<file path="src/rtl/cpu_pkg.sv">
// Shared definitions for the instruction-fetch front end.
// Holds the reset fetch address, the memory-port width encodings, the
// fetch FSM state encoding, the prefetch queue entry layout and small
// helpers for address alignment and width selection.
package cpu_pkg;

    localparam logic [31:0] RESET_PC_DEFAULT = 32'h0800_0000;

    localparam logic [1:0] MEM_W_BYTE = 2'd0;
    localparam logic [1:0] MEM_W_HALF = 2'd1;
    localparam logic [1:0] MEM_W_WORD = 2'd2;

    typedef enum logic [1:0] {
        S_INIT  = 2'd0,
        S_FETCH = 2'd1,
        S_DROP  = 2'd2
    } fetch_state_e;

    typedef struct packed {
        logic [31:0] data;
        logic [31:0] pc;
        logic        thumb;
    } fetch_entry_t;

    // Thumb instructions are halfword aligned, ARM instructions word aligned.
    function automatic logic [31:0] align_pc(input logic [31:0] pc, input logic thumb);
        return thumb ? {pc[31:1], 1'b0} : {pc[31:2], 2'b00};
    endfunction

    function automatic logic [1:0] mem_width_for(input logic thumb);
        return thumb ? MEM_W_HALF : MEM_W_WORD;
    endfunction

endpackage

</file>
<file path="src/rtl/prefetch_fifo.sv">
// Prefetch queue: synchronous FIFO of fetched instructions.
// Ports:
//   clk, rstn        clock, synchronous active-low reset
//   clear_i          empties the queue (wins over push/pop)
//   push_i, push_data_i   write one entry (accepted when not full, or full with pop)
//   pop_i            drop the head entry (ignored when empty)
//   head_o           head entry (registered storage, valid when !empty_o)
//   count_o, empty_o, full_o  occupancy
module prefetch_fifo
    import cpu_pkg::*;
#(
    parameter int DEPTH = 4
) (
    input  logic                       clk,
    input  logic                       rstn,
    input  logic                       clear_i,
    input  logic                       push_i,
    input  fetch_entry_t               push_data_i,
    input  logic                       pop_i,
    output fetch_entry_t               head_o,
    output logic [$clog2(DEPTH):0]     count_o,
    output logic                       empty_o,
    output logic                       full_o
);

    localparam int AW = $clog2(DEPTH);
    localparam int CW = AW + 1;

    fetch_entry_t  mem_q [DEPTH];
    logic [AW-1:0] rd_ptr_q;
    logic [AW-1:0] wr_ptr_q;
    logic [CW-1:0] count_q;
    logic          do_push;
    logic          do_pop;

    assign empty_o = (count_q == '0);
    assign full_o  = (count_q == CW'(DEPTH));
    assign do_pop  = pop_i && !empty_o;
    // A full queue can still take a push when the head leaves in the same cycle.
    assign do_push = push_i && (!full_o || do_pop);

    // DEPTH is a power of two, so AW-bit pointers wrap by natural overflow.
    always_ff @(posedge clk) begin
        if (!rstn || clear_i) begin
            rd_ptr_q <= '0;
            wr_ptr_q <= '0;
            count_q  <= '0;
        end else begin
            if (do_push) wr_ptr_q <= wr_ptr_q + 1'b1;
            if (do_pop)  rd_ptr_q <= rd_ptr_q + 1'b1;
            count_q <= count_q + CW'(do_push) - CW'(do_pop);
        end
    end

    always_ff @(posedge clk) begin
        if (rstn && !clear_i && do_push) mem_q[wr_ptr_q] <= push_data_i;
    end

    assign head_o  = mem_q[rd_ptr_q];
    assign count_o = count_q;

endmodule

</file>
<file path="src/rtl/cpu_prefetch_unit.sv">
// Instruction-fetch front end: decoupled fetch into a DEPTH-entry prefetch
// queue, word fetches in ARM state and halfword fetches in Thumb state,
// branch flush with dropping of a response still in flight.
// Ports:
//   clk, rstn                         clock, synchronous active-low reset
//   flush, flush_pc, flush_thumb      redirect request
//   instr_valid/ready/data/pc/thumb   queue head towards decode
//   mem_addr/read/width/rdata/ok      shared memory port
//
// state   | meaning
// --------+------------------------------------------------------------
// S_INIT  | one cycle after reset, no request issued
// S_FETCH | issuing requests while the queue has room
// S_DROP  | request issued before a flush still outstanding; discard it
module cpu_prefetch_unit
    import cpu_pkg::*;
#(
    parameter int          DEPTH    = 4,
    parameter logic [31:0] RESET_PC = RESET_PC_DEFAULT
) (
    input  logic        clk,
    input  logic        rstn,
    input  logic        flush,
    input  logic [31:0] flush_pc,
    input  logic        flush_thumb,
    output logic        instr_valid,
    input  logic        instr_ready,
    output logic [31:0] instr_data,
    output logic [31:0] instr_pc,
    output logic        instr_thumb,
    output logic [31:0] mem_addr,
    output logic        mem_read,
    output logic [1:0]  mem_width,
    input  logic [31:0] mem_rdata,
    input  logic        mem_ok
);

    localparam int CW = $clog2(DEPTH) + 1;

    fetch_state_e  state_q;
    logic [31:0]   fetch_pc_q;
    logic [31:0]   fetch_pc_d;
    logic          thumb_q;
    logic          thumb_d;
    logic          mem_read_q;
    logic [31:0]   mem_addr_q;
    logic [1:0]    mem_width_q;

    logic          push;
    logic          pop;
    logic [CW-1:0] count_d;
    logic          room_d;
    fetch_entry_t  push_entry;
    fetch_entry_t  head;
    logic [CW-1:0] fifo_count;
    logic          fifo_empty;
    logic          fifo_full;

    always_comb begin
        pop  = !fifo_empty && instr_ready && !flush;
        // In S_FETCH an outstanding request is always at fetch_pc_q.
        push = (state_q == S_FETCH) && mem_read_q && mem_ok && !flush
               && (!fifo_full || pop);

        count_d = flush ? '0 : fifo_count + CW'(push) - CW'(pop);
        // Request for next cycle only if the queue will still have room,
        // so a queued response can never overflow it.
        room_d  = (count_d < CW'(DEPTH));

        if (flush) begin
            fetch_pc_d = align_pc(flush_pc, flush_thumb);
            thumb_d    = flush_thumb;
        end else if (push) begin
            fetch_pc_d = fetch_pc_q + (thumb_q ? 32'd2 : 32'd4);
            thumb_d    = thumb_q;
        end else begin
            fetch_pc_d = fetch_pc_q;
            thumb_d    = thumb_q;
        end

        push_entry.data  = thumb_q ? {16'h0000, mem_rdata[15:0]} : mem_rdata;
        push_entry.pc    = fetch_pc_q;
        push_entry.thumb = thumb_q;
    end

    always_ff @(posedge clk) begin
        if (!rstn) begin
            state_q     <= S_INIT;
            fetch_pc_q  <= RESET_PC;
            thumb_q     <= 1'b0;
            mem_read_q  <= 1'b0;
            mem_addr_q  <= '0;
            mem_width_q <= MEM_W_WORD;
        end else begin
            fetch_pc_q <= fetch_pc_d;
            thumb_q    <= thumb_d;
            unique case (state_q)
                S_INIT: begin
                    state_q    <= S_FETCH;
                    mem_read_q <= 1'b0;
                end
                S_FETCH: begin
                    if (mem_read_q && !mem_ok) begin
                        // Request in flight: address and width stay put.
                        if (flush) state_q <= S_DROP;
                    end else begin
                        mem_read_q  <= room_d;
                        mem_addr_q  <= fetch_pc_d;
                        mem_width_q <= mem_width_for(thumb_d);
                    end
                end
                S_DROP: begin
                    // Completion of the stale request also ends the drop,
                    // even if another flush arrives in the same cycle.
                    if (mem_ok) begin
                        state_q     <= S_FETCH;
                        mem_read_q  <= room_d;
                        mem_addr_q  <= fetch_pc_d;
                        mem_width_q <= mem_width_for(thumb_d);
                    end
                end
                default: begin
                    state_q    <= S_INIT;
                    mem_read_q <= 1'b0;
                end
            endcase
        end
    end

    prefetch_fifo #(
        .DEPTH (DEPTH)
    ) u_fifo (
        .clk         (clk),
        .rstn        (rstn),
        .clear_i     (flush),
        .push_i      (push),
        .push_data_i (push_entry),
        .pop_i       (pop),
        .head_o      (head),
        .count_o     (fifo_count),
        .empty_o     (fifo_empty),
        .full_o      (fifo_full)
    );

    assign instr_valid = !fifo_empty;
    assign instr_data  = head.data;
    assign instr_pc    = head.pc;
    assign instr_thumb = head.thumb;
    assign mem_read    = mem_read_q;
    assign mem_addr    = mem_addr_q;
    assign mem_width   = mem_width_q;

endmodule

</file>
<file path="config.mk">
export PLATFORM = ihp-sg13g2
export DESIGN_NAME = cpu_prefetch_unit
export DESIGN_NICKNAME = d
export VERILOG_FILES = /design/src/rtl/cpu_pkg.sv /design/src/rtl/prefetch_fifo.sv /design/src/rtl/cpu_prefetch_unit.sv
export SDC_FILE = /design/constraint.sdc
export NUM_CORES = 1
export LEC_CHECK = 0
export BUFFER_PORTS_ARGS = -buffer_cell sg13g2_buf_2
export CORE_ASPECT_RATIO = 1.25
export CORE_MARGIN = 35
export CORE_UTILIZATION = 53
export CTS_CLUSTER_DIAMETER = 50
export DETAILED_ROUTE_END_ITERATION = 8
export HOLD_SLACK_MARGIN = 0.05
export MAX_ROUTING_LAYER = Metal4
export PLACE_DENSITY = 0.78
export SLEW_MARGIN = 25
export SYNTH_ARGS = -nofsm -noshare
export SYNTH_HDL_FRONTEND = slang
export SYNTH_SLANG_ARGS = --single-unit
</file>
<file path="constraint.sdc">
create_clock -name clk -period 1.3 [get_ports clk]
set_input_delay 0.195 -clock clk [delete_from_list [all_inputs] [get_ports clk]]
set_output_delay 0.195 -clock clk [all_outputs]
set_load 0.01 [all_outputs]
</file>
==> flow_metrics.env, run 1 <==
export IMPL_outcome="finished with violations"
export IMPL_violations="setup timing"
export IMPL_synth_area_mux_share_pct=24.3
export IMPL_grt_busiest_layer="Metal2"
export IMPL_grt_max_degree=9
export IMPL_routed_wl_um=62200
export IMPL_power_leakage_nw=1270
export IMPL_powerDensity_nw_per_um2=645
export IMPL_critPathMaxFanout=8
export IMPL_crit_path_start_kind="register"
export IMPL_netlist_area_sq_um=29000
export IMPL_power_switching_mw=4.10
export IMPL_track_usage_pct=11.1
export IMPL_numCtsBuffers=56
export IMPL_synth_xor_area_share_pct=1.00
export IMPL_fillers=2013
export IMPL_grt_overflow=0
export IMPL_worstHoldPathType="in -> reg"
export IMPL_seq_area_frac_synth_pct=57.2
export IMPL_crit_type="reg -> reg"
export IMPL_cts_buffer_depth=3
export IMPL_cp_startpoint="state_q[0]"
export IMPL_yosysTopAreaCellShare_pct=57.2
export IMPL_layout_common_cells="tiehi (339), dfrbpq_1 (332), mux2_1 (252)"
export IMPL_clk_latency_ns=0.33
export IMPL_power_internal_mw=21.5
export IMPL_rsz0062_at_grt="yes"
export IMPL_via_count=11200
export IMPL_relSlewSlack_pct=88.6
export IMPL_yosys_register_bits=339
export IMPL_vdd_drop_max_mv=15.2
export IMPL_rows=68
export IMPL_syn2layout_area_growth_pct=36.7
export IMPL_r2r_start="state_q[0]"
export IMPL_core_sq_um=53800
export IMPL_combPwrFrac_pct=5.7
export IMPL_cts_root_buf="buf_8"
export IMPL_preCtsSetupSlack_ns=-0.240
export IMPL_min_period_ns=1.40
export IMPL_wl_per_cell_um=32.4
export IMPL_use_metal2_pct=20.5
export IMPL_crit_path_end_kind="register"
export IMPL_synth_compound_area_share_pct=3.99
export IMPL_path_clk_slew_ns=0.03
export IMPL_drv_fanout=0
export IMPL_cts_tree="done"
export IMPL_setup_violations=274
export IMPL_io_pins=171
export IMPL_final_common_cell="tiehi"
export IMPL_hold_viol=0
export IMPL_cts_htree_levels=3
export IMPL_syn_mean_instance_area_sq_um=24.5
export IMPL_p_clk_share_pct=36.8
export IMPL_fin_ws_ns=-0.0959
export IMPL_p_sw_share_pct=16.0
export IMPL_drtIter0Drc=598
export IMPL_grt_pass1_wl_um=87600
export IMPL_yosys_warnings=1
export IMPL_placed_area_sq_um=34000
export IMPL_pwr_share_seq_pct=57.5
export IMPL_hp_start="flush_pc[27]"
export IMPL_ys_flop_type="dfrbpq_1"
export IMPL_antenna_left=0
export IMPL_vias_per_cell=5.83
export IMPL_drv_slew=0
export IMPL_taps=0
export IMPL_antenna_found_initial=0
export IMPL_die_w_um=279
export IMPL_die_h_um=332
export IMPL_nNetsFinal=1973
export IMPL_grtUsagemetal3_pct=12.5
export IMPL_port_buffers=169
export IMPL_synth_distinct_cells=35
export IMPL_grt_pass1_vias=11700
export IMPL_die_area_sq_um=92700
export IMPL_n_antenna_cell=0
export IMPL_skew_ns=0.0105
export IMPL_synth_comb_area_leader="multiplexers"
export IMPL_synth_top_cells_by_area="dfrbpq_1 (57%), mux2_1 (16%), mux4_1 (8.5%)"
export IMPL_firstDrtPassIters=5
export IMPL_hpwl_um=45700
export IMPL_clock_sinks=339
export IMPL_arrival_ns=1.60
export IMPL_initial_core_util_pct=54.0
export IMPL_fmax_mhz=716
export IMPL_gp_congestion=0.674
export IMPL_yosys_area_top_type="dfrbpq_1"
export IMPL_drc=0
export IMPL_fin_area_sq_um=39700
export IMPL_worst_pin_slew_ns=0.286
export IMPL_metal4_usage_pct=0.0771
export IMPL_fin_crit_sh_pct=107
export IMPL_cp_required_ns=1.51
export IMPL_drv_cap=0
export IMPL_drive_gt1_share_pct=23.2
export IMPL_netlist_instances=1184
export IMPL_synthSimpleGateAreaFrac_pct=8.19
-- timing repair --
item / CTS / global route
setup endpoints to repair: 345 / 385
hold endpoints to repair: 1 / 2
hold buffers: 1 / 2
pin swaps: 22 / 52
setup buffers: 16 / 24
resized for setup: 96 / 170
-- worst paths after layout --
path	to	slack [ns]	depth (start not counted)
worst max-delay path	u_fifo.mem_q[3][20]	-0.1	11
worst min-delay path	fetch_pc_q[27]	0.09	3
worst max register to register	u_fifo.mem_q[3][20]	-0.1	11
worst min register to register	mem_addr[14]	0.29	2
-- Yosys cell counts, drive strengths merged (16+ instances only) --
master / count
nand2: 46
mux4: 65
mux2: 253
dfrbpq: 339
nand3: 29
a21oi: 25
nand2b: 18
and2: 16
nor2b: 27
buf: 114
o21ai: 67
nor2: 53
-- power groups by stage --
stage	clock network, mW	logic (mW)	registers, mW
floorplan	0	0.796	14.8
global placement	0	1.35	14.8
detailed placement	0	1.37	14.8
CTS	9.41	1.40	14.7
global route	9.83	1.61	14.7
finish	9.40	1.46	14.7
-- registers in the layout, summed over array words and instances, names as in the netlist, named ones only --
register	count
u_fifo.wr_ptr_q	2
state_q	2
fetch_pc_q	32
thumb_q	1
u_fifo.count_o	3
mem_addr	32
mem_width	2
u_fifo.mem_q	260
u_fifo.rd_ptr_q	2
mem_read	1
-- metal layers --
metal | vias to the layer above | routed length (um) | part of all wire [%]
Metal5 | - | 0 | 0
Metal4 | 0 | 1700 | 2.7
Metal3 | 244 | 25700 | 41
Metal2 | 5206 | 34800 | 56
Metal1 | 5744 | - | -
-- per-stage QoR --
stage	total power [mW]	std cells	hold WS (ns)	setup TNS, ns	utilization [%]
2_1_floorplan	15.6	1522	0.262	-0.322	-
3_3_place_gp	16.2	1804	0.273	-33.53	63.3
3_5_place_dp	16.2	1804	0.276	-43.58	63.3
4_1_cts	25.5	1895	0.0595	-3.16	70.0
5_1_grt	26.2	1919	0.0441	-36.88	73.8
6_report	25.6	1919	0.0911	-8.89	73.8
-- logic make-up after synthesis --
group / after synthesis
buffers and inverters: 129
AOI/OAI and AO/OA: 117
muxes: 318
other: 1
and+or+nand+nor: 260
xor gates and xnor gates: 20
DFF: 339
-- worst max-delay path: stages (launching register included) --
cell and delay (ns):
dfrbpq_2 0.19, nand3b_1 0.09, buf_4 0.10, nor2_2 0.09
and2_2 0.14, nand4_1 0.15, buf_4 0.16, buf_8 0.09
buf_16 0.08, buf_2 0.08, nand2_1 0.05, o21ai_1 0.05
-- final cells by class --
| type | instances | area [sq um] | share of cell area, % |
|---|---|---|---|
| Timing Repair Buffer | 437 | 6760 | 17.0 |
| Sequential cell | 339 | 16600 | 41.9 |
| Clock inverter | 13 | 81.6 | 0.206 |
| Multi-Input combinational cell | 715 | 11200 | 28.1 |
| Clock buffer | 61 | 2530 | 6.37 |
| Tie cell | 339 | 2460 | 6.20 |
| Inverter | 15 | 81.6 | 0.206 |
Note: power is estimated with default switching activity, not from simulation.
==> run 2, diff against run 1 <==
CORE_UTILIZATION = 55   (was 53)
PLACE_DENSITY = not set   (was 0.78)
PLACE_DENSITY_LB_ADDON = 0.08   (was not set)
clock period = 1.54 ns   (was 1.3 ns; I/O delays follow)
==> run 2 against run 1 <==
The flow now finishes without violations; clock power down 18%; worst hold slack better by 0.025 ns; final cell count down 4.5%; die area down 2.8%; sequential cell count unchanged; first-iteration DRC count down 39%; critical path depth down 2; core utilization down 4.0 points; global-route usage down 0.33 points; maximum frequency down 3.8%; critical endpoint is now fetch_pc_q[18]; highest routed layer unchanged.
==> flow_metrics.env, run 2 (synthesis results as in run 1) <==
export IMPL_fin_crit_sh_pct=94.2
export IMPL_hpwl_um=42600
export IMPL_fmax_mhz=689
export IMPL_drtIter0Drc=366
export IMPL_setup_violations=0
export IMPL_crit_type="reg -> reg"
export IMPL_wl_metal2_um=29000
export IMPL_cts_hold_buf=0
export IMPL_crit_path_end_kind="register"
export IMPL_crit_path_start_kind="register"
export IMPL_grt_overflow=0
export IMPL_numCtsBuffers=56
export IMPL_powerDensity_nw_per_um2=585
export IMPL_routed_wl_um=54600
export IMPL_worst_pin_slew_ns=0.273
export IMPL_initial_core_util_pct=55.8
export IMPL_relSlewSlack_pct=89.1
export IMPL_grt_busiest_layer="Metal2"
export IMPL_wl_per_cell_um=29.8
export IMPL_cts_root_buf="buf_8"
export IMPL_use_metal2_pct=18.9
export IMPL_clk_latency_ns=0.33
export IMPL_track_usage_pct=10.8
export IMPL_vias_per_cell=5.66
export IMPL_io_pins=171
export IMPL_n_antenna_cell=0
export IMPL_setup_tns_ns=0
export IMPL_drv_cap=0
export IMPL_antenna_left=0
export IMPL_largest_reg_flops=260
export IMPL_cts_htree_levels=3
export IMPL_path_clk_slew_ns=0.03
export IMPL_p_total_mw=21.2
export IMPL_clock_sinks=339
export IMPL_metal4_usage_pct=0
export IMPL_grtUsagemetal3_pct=13.0
export IMPL_cp_required_ns=1.74
export IMPL_fin_area_sq_um=36300
export IMPL_regMostFlops="u_fifo.mem_q"
export IMPL_grt_pass1_vias=11400
export IMPL_die_area_sq_um=90100
export IMPL_critPathMaxFanout=7
export IMPL_drive_gt1_share_pct=18.0
export IMPL_core_sq_um=52000
export IMPL_cts_tree="done"
export IMPL_rsz0062_at_grt="yes"
export IMPL_die_h_um=327
export IMPL_skew_ns=0.00664
export IMPL_antenna_found_initial=0
export IMPL_drc=0
export IMPL_worstHoldPathType="in -> reg"
export IMPL_via_count=10400
export IMPL_outcome="finished, final reports clean"
export IMPL_grt_pass1_wl_um=82900
export IMPL_min_period_ns=1.45
export IMPL_final_common_cell="tiehi"
export IMPL_cts_buffer_depth=3
export IMPL_taps=0
export IMPL_fillers=2238
export IMPL_drv_slew=0
export IMPL_layout_common_cells="tiehi (339), dfrbpq_1 (335), mux2_1 (253)"
export IMPL_placed_area_sq_um=33500
export IMPL_power_leakage_nw=1250
export IMPL_wl_metal4_um=741
export IMPL_syn2layout_area_growth_pct=25.0
export IMPL_die_w_um=276
export IMPL_nNetsFinal=1884
export IMPL_hold_viol=0
export IMPL_rows=67
export IMPL_firstDrtPassIters=5
export IMPL_port_buffers=169
export IMPL_grt_max_degree=9
export IMPL_gp_congestion=0.647
export IMPL_vdd_drop_max_mv=19.7
export IMPL_drv_fanout=0
export IMPL_arrival_ns=1.65
export IMPL_dr_wl_metal3_um=24900
run 2: worst paths after layout:
| check | slack [ns] | cells after the start | start | to |
|---|---|---|---|---|
| worst max-delay path | 0.09 | 9 | fetch_pc_q[9] | fetch_pc_q[18] |
| worst max register to register | 0.09 | 9 | fetch_pc_q[9] | fetch_pc_q[18] |
| worst min register to register | 0.29 | 2 | u_fifo.mem_q[2][4] | u_fifo.mem_q[2][4] |
| worst min-delay path | 0.12 | 3 | flush_pc[13] | fetch_pc_q[13] |
run 2: power by group:
| part | internal, mW | switching [mW] | total (mW) |
|---|---|---|---|
| sequential | 12.3 | 0.117 | 12.4 |
| combinational | 0.515 | 0.583 | 1.10 |
| clock | 5.04 | 2.67 | 7.71 |
| total | 17.9 | 3.37 | 21.2 |
run 2: what timing repair did:
action | CTS | global route
endpoints found under the setup margin | 21 | 213
setup buffers | 0 | 12
gates resized for setup | 7 | 22
endpoints found under the hold margin | 0 | 0
pin swaps | 0 | 16
run 2: routing by layer:
metal | part of all wire (%) | up-vias
Metal4 | 1.4 | 0
Metal5 | 0 | -
Metal1 | - | 5544
Metal2 | 53 | 4706
Metal3 | 46 | 122
run 2: layout make-up:
cell class                      count  area, sq um  area share (%)
Sequential cell                   339        16600            45.8
Clock inverter                     18          127           0.350
Clock buffer                       58         2410            6.65
Inverter                           15         81.6           0.225
Timing Repair Buffer              348         3680            10.1
Tie cell                          339         2460            6.78
Multi-Input combinational cell    715        10900            30.1
run 2: worst max-delay path, stage by stage, from the launching register on:
cell      delay (ns)
dfrbpq_1        0.18
and4_1          0.20
and3_1          0.17
nand4_1         0.13
buf_4           0.14
buf_16          0.09
mux2_1          0.12
a221oi_1        0.15
buf_1           0.12
nor2_1          0.03
run 2: stage by stage:
stage | utilization (%) | hold slack (ns) | std cells | setup WS (ns)
5_1_grt | 69.8 | 0.0815 | 1832 | -0.0314
3_3_place_gp | 64.4 | 0.272 | 1744 | -0.0643
4_1_cts | 69.3 | 0.0843 | 1820 | 0.00509
2_1_floorplan | - | 0.262 | 1522 | 0.162
6_report | 69.8 | 0.116 | 1832 | 0.0891
3_5_place_dp | 64.4 | 0.278 | 1744 | -0.0363
==> run 3, diff against run 2 <==
BUFFER_PORTS_ARGS = -buffer_cell sg13g2_buf_4   (was -buffer_cell sg13g2_buf_2)
CORE_UTILIZATION = 40   (was 55)
==> run 3 against run 2 <==
Sequential power is essentially flat; maximum frequency shrank 4.1%; final cell count increased by 1.3%; sequential cell count unchanged; clock power increased by 25%; critical endpoint is now mem_addr[26].
==> flow_metrics.env, run 3 (synthesis results as in run 1) <==
export IMPL_syn2layout_area_growth_pct=30.8
export IMPL_clk_latency_ns=0.28
export IMPL_hpwl_um=44700
export IMPL_taps=0
export IMPL_grt_max_degree=9
export IMPL_drive_gt1_share_pct=19.6
export IMPL_track_usage_pct=9.02
export IMPL_core_sq_um=70900
export IMPL_grt_pass1_vias=11700
export IMPL_layout_common_cells="tiehi (339), dfrbpq_1 (337), mux2_1 (253)"
export IMPL_drv_fanout=0
export IMPL_slowest_delay_ns=0.22
export IMPL_cp_required_ns=1.69
export IMPL_power_leakage_nw=2350
export IMPL_cp_buffers_inverters=1
export IMPL_drv_slew=0
export IMPL_arrival_ns=1.66
export IMPL_fillers=3691
export IMPL_setup_violations=0
export IMPL_crit_path_end_kind="register"
export IMPL_worstHoldPathType="in -> reg"
export IMPL_path_clk_slew_ns=0.02
export IMPL_outcome="finished, final reports clean"
export IMPL_cts_htree_levels=3
export IMPL_min_period_ns=1.51
export IMPL_fmax_mhz=661
export IMPL_crit_slowest_cell="mux2_1"
export IMPL_fin_crit_sh_pct=98.3
export IMPL_firstDrtPassIters=4
export IMPL_grt_pass1_wl_um=87000
export IMPL_crit_type="reg -> reg"
export IMPL_port_buffers=169
export IMPL_grt_overflow=0
export IMPL_regMostFlops="u_fifo.mem_q"
export IMPL_io_pins=171
export IMPL_cts_buffer_depth=3
export IMPL_skew_ns=0.00588
export IMPL_powerDensity_nw_per_um2=615
export IMPL_numCtsBuffers=60
export IMPL_path_cells="and4_1 > and3_2 > nand4_1 > buf_4 > nor4_1 > mux2_1 > o21ai_1"
export IMPL_multi_input_area_sq_um=10900
export IMPL_antenna_left=0
export IMPL_routed_wl_um=57700
export IMPL_seq_area_sq_um=16600
export IMPL_antenna_found_initial=0
export IMPL_setup_tns_ns=0
export IMPL_metal4_usage_pct=0
export IMPL_initial_core_util_pct=40.9
export IMPL_n_antenna_cell=0
export IMPL_gp_congestion=0.666
export IMPL_vdd_drop_max_mv=13.7
export IMPL_rows=78
export IMPL_drc=0
export IMPL_cts_root_buf="buf_16"
export IMPL_clock_sinks=339
export IMPL_die_w_um=311
export IMPL_use_metal2_pct=14.4
export IMPL_critPathTopFamily="simple AND/OR/NAND/NOR gates"
export IMPL_rsz0062_at_grt="yes"
export IMPL_die_h_um=371
export IMPL_nNetsFinal=1892
export IMPL_via_count=10300
export IMPL_cts_tree="done"
export IMPL_drtIter0Drc=302
export IMPL_largest_reg_flops=260
export IMPL_relSlewSlack_pct=89.1
export IMPL_final_core_util_pct=53.6
export IMPL_wl_per_cell_um=31.1
export IMPL_worst_pin_slew_ns=0.273
export IMPL_crit_path_start_kind="register"
export IMPL_vias_per_cell=5.53
export IMPL_grtUsagemetal3_pct=11.9
export IMPL_grt_busiest_layer="Metal2"
export IMPL_critPathMaxFanout=8
export IMPL_final_common_cell="tiehi"
export IMPL_hold_viol=0
export IMPL_drv_cap=0
export IMPL_die_area_sq_um=115000
==> run 3: changes by cell type in the layout (fill, tap and decap cells not counted), sizes merged <==
cell	delta
buf	+19
inv	+4
==> run 3: layout make-up <==
class                           instances  area share (%)
Clock buffer                           73            8.37
Multi-Input combinational cell        715            28.7
Clock inverter                         22           0.401
Timing Repair Buffer                  352            12.1
Inverter                               15           0.215
Sequential cell                       339            43.7
Tie cell                              339            6.48
==> run 3: path summary, 6_finish.rpt <==
check / startpoint / endpoint / slack (ns) / cells after the start
worst max-delay path: fetch_pc_q[7] / mem_addr[26] / 0.03 / 7
worst min-delay path: flush / u_fifo.count_o[2] / 0.12 / 2
worst max register to register: fetch_pc_q[7] / mem_addr[26] / 0.03 / 7
worst min register to register: u_fifo.mem_q[2][16] / u_fifo.mem_q[2][16] / 0.28 / 2
==> run 3: report_power, final <==
part	total (mW)	internal [mW]	switching, mW
combinational	1.24	0.645	0.596
clock	9.67	6.66	3.01
sequential	12.4	12.3	0.117
==> run 3: what timing repair did <==
item,CTS,global route
cloned,0,0
hold buffers,0,0
pin swaps,1,11
resized for setup,4,16
setup buffers,0,11
endpoints found under the setup margin,6,230
endpoints found under the hold margin,0,0
==> run 3: through the flow <==
stage / cell area [sq um] / hold slack (ns) / std cells / power (mW) / setup WS (ns)
2_1_floorplan: 31500 / 0.262 / 1522 / 13.2 / 0.162
6_report: 38000 / 0.117 / 1855 / 23.3 / 0.0269
5_1_grt: 38000 / 0.0741 / 1855 / 24.0 / -0.0836
3_5_place_dp: 34500 / 0.279 / 1749 / 13.8 / -0.150
4_1_cts: 37800 / 0.0692 / 1844 / 23.5 / 0.00103
3_3_place_gp: 34500 / 0.273 / 1749 / 13.8 / -0.137
==> run 3: layer usage <==
metal	vias to the layer above	wire (um)
Metal1	5585	-
Metal2	4610	28300
Metal3	58	29100
Metal4	0	340
Metal5	-	0
